$ cat config.mk
export PLATFORM = asap7
export DESIGN_NAME = sdram_arbit
export DESIGN_NICKNAME = d
export VERILOG_FILES = /design/src/rtl/sdram_arbit.sv
export SDC_FILE = /design/constraint.sdc
export NUM_CORES = 1
export LEC_CHECK = 0
export BUFFER_PORTS_ARGS = -buffer_cell BUFx2_ASAP7_75t_R
export CELL_PAD_IN_SITES_DETAIL_PLACEMENT = 0
export CELL_PAD_IN_SITES_GLOBAL_PLACEMENT = 1
export CORE_AREA = 0.5 0.5 9.6 7.1
export CORNER = TC
export CTS_CLUSTER_DIAMETER = 15
export CTS_CLUSTER_SIZE = 25
export DETAILED_ROUTE_END_ITERATION = 12
export DIE_AREA = 0 0 10.1 7.6
export PLACE_DENSITY_LB_ADDON = 0.3
export SKIP_LAST_GASP = 1
export SYNTH_ARGS = -nofsm -noshare
export SYNTH_HDL_FRONTEND = slang
export SYNTH_SLANG_ARGS = --single-unit
$ cat constraint.sdc
# times in ps, capacitances in fF
create_clock -name sclk -period 510 [get_ports sclk]
set_input_delay 76.5 -clock sclk [delete_from_list [all_inputs] [get_ports sclk]]
set_output_delay 76.5 -clock sclk [all_outputs]
set_load 1 [all_outputs]
$ cat src/rtl/sdram_arbit.sv
// ----------------------------------------------------------------------------
// sdram_arbit
// Owns the single SDRAM command/address/data bus and lends it to one of four
// sub-blocks at a time: power-up init, auto-refresh, write and read.
//   - Init holds the bus from reset until flag_init_end.
//   - Refresh always wins arbitration.
//   - Write and read alternate round-robin when both are pending.
//   - A granted block keeps the bus until it pulses its own end flag. The
//     arbiter never preempts a block.
//   - Every hand-over passes through at least one NOP cycle in S_ARBIT.
//
// Ports
//   sclk, s_rst_n           clock, asynchronous active-low reset
//   flag_init_end           init sequence done (1-cycle pulse)
//   init_cmd/init_addr      init block bus drive
//   ref_req/flag_ref_end    refresh request level / done pulse
//   ref_cmd/ref_addr        refresh block bus drive
//   ref_en                  refresh grant pulse (registered, 1 cycle)
//   wr_req/flag_wr_end      write request level / release pulse
//   wr_cmd/wr_addr/wr_bank  write block bus drive
//   wr_data                 write data, passed straight to DQ
//   wr_en                   write grant pulse (registered, 1 cycle)
//   rd_req/flag_rd_end      read request level / release pulse
//   rd_cmd/rd_addr/rd_bank  read block bus drive
//   rd_en                   read grant pulse (registered, 1 cycle)
//   sdram_cmd               {cs_n,ras_n,cas_n,we_n} to pins
//   sdram_addr/sdram_bank   address/bank to pins
//   sdram_dq_out/_oe        write data and DQ output enable
// ----------------------------------------------------------------------------
module sdram_arbit #(
  parameter int ADDR_W = 12,
  parameter int BANK_W = 2,
  parameter int DATA_W = 16
) (
  input  logic              sclk,
  input  logic              s_rst_n,
  input  logic              flag_init_end,
  input  logic [3:0]        init_cmd,
  input  logic [ADDR_W-1:0] init_addr,
  input  logic              ref_req,
  input  logic              flag_ref_end,
  input  logic [3:0]        ref_cmd,
  input  logic [ADDR_W-1:0] ref_addr,
  output logic              ref_en,
  input  logic              wr_req,
  input  logic              flag_wr_end,
  input  logic [3:0]        wr_cmd,
  input  logic [ADDR_W-1:0] wr_addr,
  input  logic [BANK_W-1:0] wr_bank,
  input  logic [DATA_W-1:0] wr_data,
  output logic              wr_en,
  input  logic              rd_req,
  input  logic              flag_rd_end,
  input  logic [3:0]        rd_cmd,
  input  logic [ADDR_W-1:0] rd_addr,
  input  logic [BANK_W-1:0] rd_bank,
  output logic              rd_en,
  output logic [3:0]        sdram_cmd,
  output logic [ADDR_W-1:0] sdram_addr,
  output logic [BANK_W-1:0] sdram_bank,
  output logic [DATA_W-1:0] sdram_dq_out,
  output logic              sdram_dq_oe
);

  typedef enum logic [4:0] {
    S_INIT  = 5'b00001,
    S_ARBIT = 5'b00010,
    S_AREF  = 5'b00100,
    S_WRITE = 5'b01000,
    S_READ  = 5'b10000
  } state_t;

  localparam logic       LG_RD   = 1'b0;
  localparam logic       LG_WR   = 1'b1;
  localparam logic [3:0] CMD_NOP = 4'b0111;

  state_t state;
  state_t state_nxt;
  logic   last_grant;
  logic   last_grant_nxt;
  logic   ref_en_nxt;
  logic   wr_en_nxt;
  logic   rd_en_nxt;

  // State, round-robin pointer and grant pulses
  always_ff @(posedge sclk or negedge s_rst_n) begin
    if (!s_rst_n) begin
      state      <= S_INIT;
      last_grant <= LG_RD;
      ref_en     <= 1'b0;
      wr_en      <= 1'b0;
      rd_en      <= 1'b0;
    end else begin
      state      <= state_nxt;
      last_grant <= last_grant_nxt;
      ref_en     <= ref_en_nxt;
      wr_en      <= wr_en_nxt;
      rd_en      <= rd_en_nxt;
    end
  end

  // Next state. Grant pulses are decoded from the S_ARBIT exit so that they
  // rise on the same edge the state register enters the granted state.
  always_comb begin
    state_nxt      = state;
    last_grant_nxt = last_grant;
    ref_en_nxt     = 1'b0;
    wr_en_nxt      = 1'b0;
    rd_en_nxt      = 1'b0;
    case (state)
      S_INIT: begin
        if (flag_init_end) state_nxt = S_ARBIT;
      end
      S_ARBIT: begin
        if (ref_req) begin
          state_nxt  = S_AREF;
          ref_en_nxt = 1'b1;
        end else if (wr_req && (!rd_req || last_grant == LG_RD)) begin
          // Write wins when it is alone, or when both are pending and read
          // was served last.
          state_nxt      = S_WRITE;
          wr_en_nxt      = 1'b1;
          last_grant_nxt = LG_WR;
        end else if (rd_req) begin
          state_nxt      = S_READ;
          rd_en_nxt      = 1'b1;
          last_grant_nxt = LG_RD;
        end
      end
      S_AREF: begin
        if (flag_ref_end) state_nxt = S_ARBIT;
      end
      S_WRITE: begin
        if (flag_wr_end) state_nxt = S_ARBIT;
      end
      S_READ: begin
        if (flag_rd_end) state_nxt = S_ARBIT;
      end
      // Any non-one-hot encoding recovers through the idle arbitration state.
      default: state_nxt = S_ARBIT;
    endcase
  end

  // Bus mux straight from the state register, no added latency
  always_comb begin
    sdram_cmd  = CMD_NOP;
    sdram_addr = '0;
    sdram_bank = '0;
    case (state)
      S_INIT: begin
        sdram_cmd  = init_cmd;
        sdram_addr = init_addr;
      end
      S_AREF: begin
        sdram_cmd  = ref_cmd;
        sdram_addr = ref_addr;
      end
      S_WRITE: begin
        sdram_cmd  = wr_cmd;
        sdram_addr = wr_addr;
        sdram_bank = wr_bank;
      end
      S_READ: begin
        sdram_cmd  = rd_cmd;
        sdram_addr = rd_addr;
        sdram_bank = rd_bank;
      end
      default: begin
        sdram_cmd  = CMD_NOP;
        sdram_addr = '0;
        sdram_bank = '0;
      end
    endcase
  end

  assign sdram_dq_out = wr_data;
  assign sdram_dq_oe  = (state == S_WRITE);

endmodule

$ cat asap7_excerpts/config.mk
# From asap7/config.mk (excerpt)
# A value set with ?= is a default, which the design's own settings replace.
export DONT_USE_CELLS          = *x1p*_ASAP7* *xp*_ASAP7*
export DONT_USE_CELLS          += SDF* ICG*
export IO_PLACER_H             ?= M4
export IO_PLACER_V             ?= M5
export MIN_ROUTING_LAYER       ?= M2
export MIN_CLK_ROUTING_LAYER   ?= M4
export MAX_ROUTING_LAYER       ?= M7
$ cat asap7_excerpts/tech.lef
# From asap7/lef/asap7_tech_1x_201209.lef (excerpt)
LAYER M1
  TYPE ROUTING ;
  DIRECTION VERTICAL ;
  PITCH 0.036 ;
  WIDTH 0.018 ;
END M1
LAYER M2
  TYPE ROUTING ;
  DIRECTION HORIZONTAL ;
  WIDTH 0.018 ;
  PITCH 0.045 0.036 ;
END M2
LAYER M3
  TYPE ROUTING ;
  DIRECTION VERTICAL ;
  PITCH 0.036 ;
  WIDTH 0.018 ;
END M3
LAYER M4
  TYPE ROUTING ;
  DIRECTION HORIZONTAL ;
  PITCH 0.048 ;
  WIDTH 0.024 ;
END M4
LAYER M5
  TYPE ROUTING ;
  DIRECTION VERTICAL ;
  PITCH 0.048 ;
  WIDTH 0.024 ;
END M5
LAYER M6
  TYPE ROUTING ;
  DIRECTION HORIZONTAL ;
  PITCH 0.064 ;
  WIDTH 0.032 ;
END M6
LAYER M7
  TYPE ROUTING ;
  DIRECTION VERTICAL ;
  PITCH 0.064 ;
  WIDTH 0.032 ;
  TYPE ROUTING ;
  DIRECTION VERTICAL ;
END M7
# From asap7/lef/asap7sc7p5t_28_R_1x_220121a.lef (excerpt)
SITE asap7sc7p5t
  CLASS CORE ;
  SIZE 0.054 BY 0.270 ;
END asap7sc7p5t
$ cat asap7_excerpts/setRC.tcl
# From asap7/setRC.tcl (excerpt)
# kohm/um and fF/um, for estimates until the routed wires are extracted.
set_layer_rc -layer M2 -resistance 4.62311E-02 -capacitance 1.84542E-01
set_layer_rc -layer M3 -resistance 3.63251E-02 -capacitance 1.53955E-01
set_layer_rc -layer M4 -resistance 2.03083E-02 -capacitance 1.89434E-01
set_layer_rc -layer M5 -resistance 1.93005E-02 -capacitance 1.71593E-01
set_layer_rc -layer M6 -resistance 1.18619E-02 -capacitance 1.76146E-01
set_layer_rc -layer M7 -resistance 1.25311E-02 -capacitance 1.47030E-01
set_wire_rc -signal -resistance 3.23151E-02 -capacitance 1.73323E-01
set_wire_rc -clock -resistance 5.13971E-02 -capacitance 1.44549E-01
$ cat asap7_excerpts/cells.lib
/* Excerpt of the cell library that the flow read, with its values unchanged. It holds, for a
   selection of cell families, the type with the most total area after synthesis (run 1). Some cells
   of the worst setup path after synthesis (run 1) are included. Delay tables are given for some
   arcs of that path. Units and nominal conditions, the same in each file, are given once. Other
   cells, attributes and tables are omitted. */
/* asap7/lib/NLDM/asap7sc7p5t_AO_RVT_TT_nldm_211120.lib.gz */
library (asap7sc7p5t_AO_RVT_TT_nldm_211120) {
  delay_model : table_lookup;
  capacitive_load_unit (1,ff);
  leakage_power_unit : "1pW";
  time_unit : "1ps";
  voltage_unit : "1V";
  input_threshold_pct_fall : 50;
  input_threshold_pct_rise : 50;
  nom_temperature : 25;
  nom_voltage : 0.7;
  output_threshold_pct_fall : 50;
  output_threshold_pct_rise : 50;
  slew_lower_threshold_pct_fall : 10;
  slew_lower_threshold_pct_rise : 10;
  slew_upper_threshold_pct_fall : 90;
  slew_upper_threshold_pct_rise : 90;
  operating_conditions (PVT_0P7V_25C) {
    process : 1;
    temperature : 25;
    voltage : 0.7;
  }
  cell (AO32x1_ASAP7_75t_R) {
    area : 0.11664;
    leakage_power () {
      value : 118.948;
    }
    pin (Y) {
      direction : output;
      function : "(A1 * A2 * A3) + (B1 * B2)";
    }
    pin (A1) {
      direction : input;
      capacitance : 0.502399;
    }
    pin (A2) {
      direction : input;
      capacitance : 0.416872;
    }
    pin (A3) {
      direction : input;
      capacitance : 0.465327;
    }
    pin (B1) {
      direction : input;
      capacitance : 0.443051;
    }
    pin (B2) {
      direction : input;
      capacitance : 0.401133;
    }
  }
}
/* asap7/lib/NLDM/asap7sc7p5t_INVBUF_RVT_TT_nldm_220122.lib.gz */
library (asap7sc7p5t_INVBUF_RVT_TT_nldm_211120) {
  cell (BUFx2_ASAP7_75t_R) {
    area : 0.0729;
    leakage_power () {
      value : 136.426;
    }
    pin (Y) {
      direction : output;
      function : "A";
    }
    pin (A) {
      direction : input;
      capacitance : 0.534279;
    }
  }
  cell (INVx1_ASAP7_75t_R) {
    area : 0.04374;
    leakage_power () {
      value : 51.1588;
    }
    pin (Y) {
      direction : output;
      function : "!A";
    }
    pin (A) {
      direction : input;
      capacitance : 0.619928;
    }
  }
}
/* asap7/lib/NLDM/asap7sc7p5t_SEQ_RVT_TT_nldm_220123.lib */
library (asap7sc7p5t_SEQ_RVT_TT_nldm_220123) {
  cell (DFFASRHQNx1_ASAP7_75t_R) {
    area : 0.37908;
    leakage_power () {
      value : 288.555;
    }
    pin (QN) {
      direction : output;
      function : "IQN";
    }
    pin (CLK) {
      direction : input;
      capacitance : 0.462899;
    }
    pin (D) {
      direction : input;
      capacitance : 0.561679;
    }
    pin (RESETN) {
      direction : input;
      capacitance : 0.73979;
    }
    pin (SETN) {
      direction : input;
      capacitance : 1.07945;
    }
    ff (IQN,IQNN) {
      clear : "!SETN";
      clocked_on : "CLK";
      next_state : "!D";
      preset : "!RESETN";
    }
  }
}
/* asap7/lib/NLDM/asap7sc7p5t_SIMPLE_RVT_TT_nldm_211120.lib.gz */
library (asap7sc7p5t_SIMPLE_RVT_TT_nldm_211120) {
  lu_table_template (delay_template_7x7_x1) {
    variable_1 : input_net_transition;
    variable_2 : total_output_net_capacitance;
  }
  cell (AND5x2_ASAP7_75t_R) {
    area : 0.2916;
    pin (Y) {
      direction : output;
      function : "(A * B * C * D * E)";
      timing () {
        related_pin : "C";
        timing_sense : positive_unate;
        timing_type : combinational;
        cell_rise (delay_template_7x7_x1) {
          index_1 ("5, 10, 20, 40, 80, 160, 320");
          index_2 ("5.76, 11.52, 23.04, 46.08, 92.16, 184.32, 368.64");
          values ( \
            "47.7684, 60.8943, 84.6525, 130.54, 221.767, 404.058, 768.442", \
            "49.0335, 62.1607, 85.9195, 131.814, 223.032, 405.324, 769.707", \
            "51.1995, 64.3256, 88.0872, 133.978, 225.208, 407.501, 771.886", \
            "55.0268, 68.1517, 91.9185, 137.802, 229.038, 411.333, 775.716", \
            "61.122, 74.5395, 98.4885, 144.426, 235.673, 417.982, 782.352", \
            "69.8202, 83.3575, 107.537, 154.046, 245.269, 427.517, 791.893", \
            "80.4755, 94.3333, 118.669, 165.045, 256.803, 439.288, 803.796" \
          );
        }
      }
    }
    pin (A) {
      direction : input;
      capacitance : 0.997415;
    }
    pin (B) {
      direction : input;
      capacitance : 0.948971;
    }
    pin (C) {
      direction : input;
      capacitance : 0.977818;
    }
    pin (D) {
      direction : input;
      capacitance : 0.947618;
    }
    pin (E) {
      direction : input;
      capacitance : 0.934934;
    }
  }
  cell (NOR3x2_ASAP7_75t_R) {
    area : 0.2916;
    pin (Y) {
      direction : output;
      function : "(!A * !B * !C)";
      timing () {
        related_pin : "B";
        timing_sense : negative_unate;
        timing_type : combinational;
        cell_fall (delay_template_7x7_x1) {
          index_1 ("5, 10, 20, 40, 80, 160, 320");
          index_2 ("1.44, 2.88, 5.76, 11.52, 23.04, 46.08, 92.16");
          values ( \
            "10.6934, 13.2169, 18.0831, 27.6316, 46.542, 84.2516, 159.557", \
            "12.3146, 14.8671, 19.7299, 29.3453, 48.2533, 85.8795, 161.213", \
            "15.594, 18.2347, 23.1559, 32.7331, 51.7101, 89.3032, 164.609", \
            "20.7118, 24.1255, 30.0652, 39.98, 58.4802, 96.2762, 171.689", \
            "27.6613, 32.4881, 40.3157, 53.0198, 73.2638, 111.068, 186.024", \
            "37.7985, 44.1022, 54.3031, 71.8935, 98.6224, 140.036, 214.932", \
            "52.3274, 60.7868, 74.9478, 98.3399, 134.583, 189.674, 274.251" \
          );
        }
      }
    }
    pin (A) {
      direction : input;
      capacitance : 2.66285;
    }
    pin (B) {
      direction : input;
      capacitance : 2.60414;
    }
    pin (C) {
      direction : input;
      capacitance : 2.40228;
    }
  }
}
Yosys cells after proc, flatten, opt, wreduce, memory -nomap -nowiden
Index checks and enable logic that the tools add are counted.
{ "word_totals": {"ff_bits": 9, "latchBits": 0, "ramBits": 0, "rom_bits": 0, "input_bits": 93, "output_inout_bits": 38, "wordCells": 45, "n_memories": 0} }
{ "op_classes": {"addsub": 0, "mul": 0, "n_div": 0, "n_lt_le_gt_ge": 0, "eq_ne": 10, "shifts": 0, "n_mux": 22, "bitwise": 2, "n_reduce_logical": 6} }
{ "op_table": {"columns": ["operator", "n"], "rows": [
  ["$pmux W12 S4", 1],
  ["$mux W5", 7],
  ["$pmux W5 S5", 1],
  ["$pmux W4 S4", 1],
  ["$mux W1", 11],
  ["$ne A2 B2 Y1 const B", 4],
  ["$eq A5 B1 Y1 const B", 1],
  ["$eq A5 B2 Y1 const B", 1],
  ["$eq A5 B3 Y1 const B", 1],
  ["$eq A5 B4 Y1 const B", 1],
  ["$eq A5 B5 Y1 const B", 1],
  ["$reduce_and A5 Y1", 1],
  ["$ne A4 B4 Y1 const B", 1],
  ["$pmux W2 S2", 1],
  ["$reduce_and A3 Y1", 1],
  ["$not A1 Y1", 2],
  ["$reduce_bool A2 Y1", 1],
  ["$logic_and A1 B1 Y1", 1],
  ["$logic_not A1 Y1", 1],
  ["$logic_or A1 B1 Y1", 1]
]} }

Depth between registers and ports, before layout
Gate-level depths: netlist (run 1).
{ "depth": {"ltp_word": 6, "ltp_mapped": 5, "depth_no_buf": 4} }

Least setup slack after synthesis (run 1)
No wires, ideal clock.
{ "synth_path": {"path_kind": "register -> output", "from": "register state[2]", "to": "output port sdram_cmd[2]", "arrival_time_ps": 205.5, "required_ps": 433.5, "slack_ps": 228.0, "stages_incl_launch_ff": 6, "path_buffers": 1, "path_cell_list": "DFFASRHQNx1 -> INVx2 -> AND5x2 -> BUFx4f -> NOR3x2 -> OR3x1"} }
{ "synth_via": {"elab_chain_len": 2, "word_cells_on_any_way": 5, "cone_classes": "eq/ne: 4; mux: 1"} }
{ "synth_lines": {"columns": ["element", "line_no", "text"], "rows": [
  ["start: declaration", "77", "state_t state;"],
  ["start signal: assignment", "94", "state <= state_nxt;"],
  ["$eq A5 B5 Y1, or another cell as far along", "149", "case (state)"],
  ["$pmux W4 S4 *", "149", null],
  ["end: declaration", "58", "output logic [3:0] sdram_cmd,"]
]} }
Mark *: on every way between the ends. The rest lies on a longest branch, timed or not.

Worst setup path after layout (run 1)
{ "layout_path": {"from": "register state[3]", "to": "output port sdram_addr[4]"} }
{ "layout_via": {"elab_chain_len": 2, "word_cells_on_any_way": 5, "cone_classes": "eq/ne: 4; mux: 1"} }
{ "layout_lines": {"columns": ["element", "line_no", "text"], "rows": [
  ["$eq A5 B5 Y1, or another cell as far along", "149", null],
  ["$pmux W12 S4 *", "149", null],
  ["end: declaration", "59", "output logic [ADDR_W-1:0] sdram_addr,"]
]} }
Marked as above.

The excerpt's cells in the synthesized netlist (run 1)
{ "synth_cells_by_type": {"columns": ["cell", "n", "area_um2"], "rows": [
  ["DFFASRHQNx1", 9, 3.412],
  ["AO32x1", 12, 1.400],
  ["BUFx2", 19, 1.385],
  ["INVx1", 14, 0.612],
  ["AND5x2", 1, 0.292],
  ["NOR3x2", 1, 0.292],
  ["other types (26)", 55, 6.692],
  ["total", 111, 14.084]
]} }

Cell delays on the worst setup path before layout (run 1)
No wires, ideal clock.
{ "synth_launch": {"path_kind": "register -> output", "launch_clock_arrival_ps": 0.0} }
{ "synth_arcs": {"columns": ["cell", "pins", "edges", "input_slew_ps", "fanout", "load_fF", "cell_delay_ps"], "rows": [
  ["DFFASRHQNx1", "CLK -> QN", "rise -> fall", 0.0, 4, 2.77, 64.8],
  ["INVx2", "A -> Y", "fall -> rise", 37.4, 2, 1.43, 14.4],
  ["AND5x2", "C -> Y", "rise -> rise", 16.0, 10, 4.99, 48.6],
  ["BUFx4f", "A -> Y", "rise -> rise", 32.2, 10, 7.32, 29.6],
  ["NOR3x2", "B -> Y", "rise -> fall", 20.5, 3, 1.73, 16.3],
  ["OR3x1", "B -> Y", "fall -> fall", 18.1, 1, 1.00, 31.9]
]} }
{ "synth_capture": {"arrival_time_ps": 205.5, "required_ps": 433.5, "slack_ps": 228.0} }

==> results of run 1 <==
cells in the final DEF, fill, tap and decap left out, types with 2 or more instances in the layout:
| cell type | count |
|---|---|
| DFFASRHQNx1 | 9 |
| AOI21x1 | 2 |
| BUFx2 | 101 |
| AND4x2 | 2 |
| AND3x1 | 2 |
| AO221x1 | 9 |
| AO32x1 | 12 |
| AO221x2 | 4 |
| OR3x1 | 4 |
| TIEHIx1 | 9 |
| AO21x1 | 3 |
| INVx1 | 14 |
| AO22x1 | 9 |
layout make-up:
type | instances | area [µm²]
sequential | 9 | 3.41
clock buffer | 4 | 0.423
inverter | 15 | 0.671
fill | 321 | 36.9
multi-input combinational | 62 | 8.05
tap | 48 | 1.40
tie | 9 | 0.394
timing repair buffer | 98 | 7.14
power by group through the flow:
stage	clock network [µW]	registers [µW]	logic [µW]
finish	21.8	32.6	87.3
global route	22.7	33.1	91.9
CTS	22.0	32.6	87.9
detailed placement	0	33.1	87.9
global placement	0	33.1	88.1
floorplan	0	32.2	64.1
per-stage QoR:
step | util, % | hold WS (ps)
2_1_floorplan | - | 49.8
3_3_place_gp | 36.1 | 78.4
3_5_place_dp | 36.1 | 78.9
4_1_cts | 36.8 | 31.1
5_1_grt | 36.8 | 30.2
6_report | 36.8 | 30.7
worst max-delay path, delay by kind of cell, from the launching register on:
family          cells  cell delay, ps
simple gates        1             103
flops               1              73
compound gates      2              72
buf+inv             2              37
final timing paths:
kind	start	end	slack (ps)	cells past startpoint
worst min-delay path	s_rst_n	rd_en	31	1
worst min register to register	last_grant	last_grant	79	2
max in group asynchronous	s_rst_n	state[0]	445	1
worst max-delay path	state[3]	sdram_addr[4]	105	5
worst max register to register	state[0]	state[1]	252	4
min in group sclk	flag_init_end	state[0]	56	3
sequential cells by signal (all words and copies together), names as in the netlist:
register,cells
last_grant,1
wr_en,1
rd_en,1
ref_en,1
state,5
cell families (layout without fill, tap and decap cells):
family / Yosys count / in the layout / share of synthesized area [%]
compound gates: 44 / 44 / 40.9
simple gates: 18 / 18 / 16.3
other cells: 1 / 9 / 0.311
flops: 9 / 9 / 24.2
buf+inv: 39 / 117 / 18.3
per-layer routing:
layer  share of wire (%)  vias to the layer above  GRT usage, %
M1                     -                      584             -
M3                    39                      138          11.6
M5                    13                        0          3.43
M7                     0                        -             0
M4                    13                       96          2.87
M2                    35                      730          14.8
M6                     0                        0             0
==> out/metrics.yaml, run 1 <==
tns_ps: 0
yosysWarningCount: 1
grt_pass1_vias: 1472
via_per_inst: 6.32
place_ws_ps: 153
leakage_uw: 0.0172
yosysUniqueCellTypes: 32
synth_area_leaders: "DFFASRHQNx1, AO32x1, BUFx2"
drcViolationCount: 0
layout.nets: 291
finalHoldViolCount: 0
final_antenna_net_count: 0
syn_area_um2: 14.1
p_sw_share_pct: 38.5
stdcell_area_um2: 21.5
finalSetupViolCount: 0
ir_drop_v: 0.00154
critPathArrivalTime_ps: 329
final_cells: 245
synthArstFlopShare_pct: 100
layout-drive-gt1-share_pct: 60.4
drt-wirelength-per-cell_um: 1.73
synth.top_cell.area_share_pct: 24.2
cts_tree: "built"
cts-buffers-inserted: 3
max_stage_delay_ps: 103
worst_clock_skew_ps: 3.58
holdBufCountCts: 0
maxCapViolations: 0
io_buffer_count: 98
p_per_area_mw_per_mm2: 6590
h-tree-depth: 1
wl_m3_um: 167
min_path_type: "primary input to async pin"
gp_congestion: 0.518
synth_common_cells: "BUFx2, INVx1, AO32x1"
dieArea_um2: 76.8
m4_length_um: 54
p_sw_uw: 54.6
slew_viol_final: 0
cts_root_buf: "BUFx2"
seq_power_share_pct: 23.0
place_area_um2: 21.1
tightest_slew_ps: 158
max_freq_ghz: 2.47
p_comb_share_pct: 61.6
synth-seq-cells: 9
wl_m2_um: 149
grt_pass1_wl_um: 653
grt.total_usage_pct: 6.64
io_pins: 131
n_antenna_cell: 0
fin_ws_ps: 105
cp_max_fo: 22
firstDrtPassIters: 3
power.total_uw: 142
rows: 24
clk_path_buf_depth: 2
start_util_pct: 24.1
netlist_instances: 111
worstSetupStartpointType: "flip-flop"
clk_latency_ps: 39
intPower_uw: 87.1
syn_to_final_growth_pct: 52.6
synth_ff_type: "DFFASRHQNx1"
path_cells: "INVx1 > AND5x1 > AO22x1 > AO221x2 > BUFx2"
vias: 1548
avgSynthCellArea_um2: 0.127
overflow: 0
crit_path_end_kind: "primary output"
outcome: "finished clean"
die_h_um: 7.60
cts.sinks: 9
cp.required_ps: 434
post-route-period-util_pct: 79.5
crit_path_top_delay_cell: "AND5x1"
seq_area_frac_synth_pct: 24.2
core_um2: 58.4
dieWidth_um: 10.1
yosysTopAreaCell: "DFFASRHQNx1"
rsz0062_at_grt: "no"
grt_max_degree: 23
drtIter0Drc: 37
post-synth-top-count-cell: "BUFx2"
fin_crit_ps: 405
path_clk_slew_ps: 20
relSlewSlack_pct: 50.8
wirelength_um: 425
p_clk_share_pct: 15.4
cts_setup_buffers: 0
ctsResizeCount: 0
placed_cells: 241
dp_hpwl_um: 337
path_class: "flip-flop to primary output"
Power figures use the tool's default switching activity.
==> run 2: changes to the inputs <==
CORE_AREA = 0.5 0.5 10.4 7.7   (was 0.5 0.5 9.6 7.1)
DIE_AREA = 0 0 10.9 8.2   (was 0 0 10.1 7.6)
clock period = 330 ps   (was 510 ps; I/O delays follow)
==> out/metrics.yaml, run 2 (synthesized netlist as in run 1, its figures left out) <==
worstSetupStartpointType: "flip-flop"
rows: 26
via_per_inst: 6.18
final_cell_mix: "BUFx2, INVx1, AO32x1"
layout_commonest_cell: "BUFx2"
clk_latency_ps: 39
cp_num_cells: 5
min_path_type: "primary input to async pin"
cp_max_fo: 6
p_per_area_mw_per_mm2: 10100
drt-wirelength-per-cell_um: 1.79
wl_m3_um: 191
path_clk_slew_ps: 18
n_fill_cell: 373
rrSetupSlack_ps: 69
finalSetupViolCount: 0
max_stage_delay_ps: 80
critPathArrivalTime_ps: 273
h-tree-depth: 1
cp_top_family: "simple AND/OR/NAND/NOR gates"
syn_to_final_growth_pct: 63.9
rsz0062_at_grt: "yes"
n_antenna_cell: 0
worst_clock_skew_ps: 2.29
io_pins: 131
r2r-end: "state[1]"
core_um2: 69.0
fin_ws_ps: 7.08
dp_hpwl_um: 366
dieArea_um2: 89.4
place_ws_ps: 27.7
cts.sinks: 9
cp-startpoint: "state[4]"
path_cells: "AND4x2 > AO32x2 > NOR3x2 > OR3x1 > BUFx3"
ir_drop_v: 0.00203
max_freq_ghz: 3.10
start_util_pct: 20.4
cts_tree: "built"
endpoint: "sdram_cmd[0]"
outcome: "finished clean"
layout.nets: 304
dieWidth_um: 10.9
grt.total_usage_pct: 5.89
path_class: "flip-flop to primary output"
r2r_cells: 6
die_h_um: 8.20
final_cells: 262
crit_path_end_kind: "primary output"
drcViolationCount: 0
gp_congestion: 0.543
vias: 1618
wl_m2_um: 169
grt_pass1_vias: 1545
drtIter0Drc: 47
largest_reg_flops: 5
finalHoldViolCount: 0
tightest_slew_ps: 61.1
maxCapViolations: 0
final_antenna_net_count: 0
wirelength_um: 469
cp.required_ps: 281
layout-drive-gt1-share_pct: 63.3
top_register: "state"
grt_pass1_wl_um: 682
io_buffer_count: 98
path_buf_inv: 1
clk_path_buf_depth: 2
cts-buffers-inserted: 3
firstDrtPassIters: 3
grt_max_degree: 19
slew_viol_final: 0
crit_path_top_delay_cell: "DFFASRHQNx1"
leakage_uw: 0.0197
m4_length_um: 48
post-route-period-util_pct: 97.9
placed_cells: 251
relSlewSlack_pct: 80.9
cts_root_buf: "BUFx2"
regToRegStartpoint: "state[0]"
fin_crit_ps: 323
overflow: 0
## run 2: cell type report
cell class,instances,area [µm²],area share (%)
inverters,15,0.671,2.91
well taps,52,1.52,6.57
multi-input cells,63,8.46,36.6
tie cells,9,0.394,1.71
flip-flops and latches,9,3.41,14.8
clock buffers,4,0.292,1.26
repair buffers,110,8.34,36.1
## run 2: report_power, final
part	switching [µW]	internal, µW	leakage, µW	total, µW
clock network	11.1	12.2	0.000273	23.4
logic	71.9	88.6	0.0181	161
registers	8.77	39.8	0.00140	48.5
total	91.8	141	0.0197	232
## run 2: per-stage QoR
step           hold slack [ps]  power [µW]  area (µm²)  util (%)  setup TNS, ps
2_1_floorplan             22.8         149        14.4         -              0
5_1_grt                   5.52         243        23.1      33.5          -3.19
4_1_cts                   6.22         218        22.2      32.1              0
3_3_place_gp              51.8         193        21.7      31.5              0
3_5_place_dp              51.9         192        21.7      31.5              0
6_report                  6.76         232        23.1      33.5              0
## run 2: worst register-to-register path: stages, from the launching register on
cell and delay (ps):
DFFASRHQNx1 63, BUFx3 27, INVx1 11, BUFx3 28
OR5x1 69, NOR2x1 20, AO31x2 26
## run 2: worst min path at each step
| stage | startpoint | to | slack (ps) | depth (start not counted) |
|---|---|---|---|---|
| finish | s_rst_n | rd_en | 7 | 1 |
| global route | s_rst_n | rd_en | 6 | 1 |
| CTS | s_rst_n | rd_en | 6 | 1 |
| detailed placement | s_rst_n | rd_en | 52 | 1 |
| global placement | s_rst_n | rd_en | 52 | 1 |
| floorplan | s_rst_n | state[0] | 23 | 0 |
## run 2: repair_timing
action / 4_1_cts / 5_1_grt
cloned: 0 / 2
setup endpoints to repair: 17 / 16
setup buffers: 1 / 4
pin swaps: 0 / 3
hold buffers: 0 / 0
gates resized for setup: 3 / 4
## run 2: per-layer routing
metal	share of wire (%)	global-route usage, %
M2	36	12.1
M3	41	10.2
M5	13	3.94
M6	0	0.152
M7	0	0
M4	10	2.70
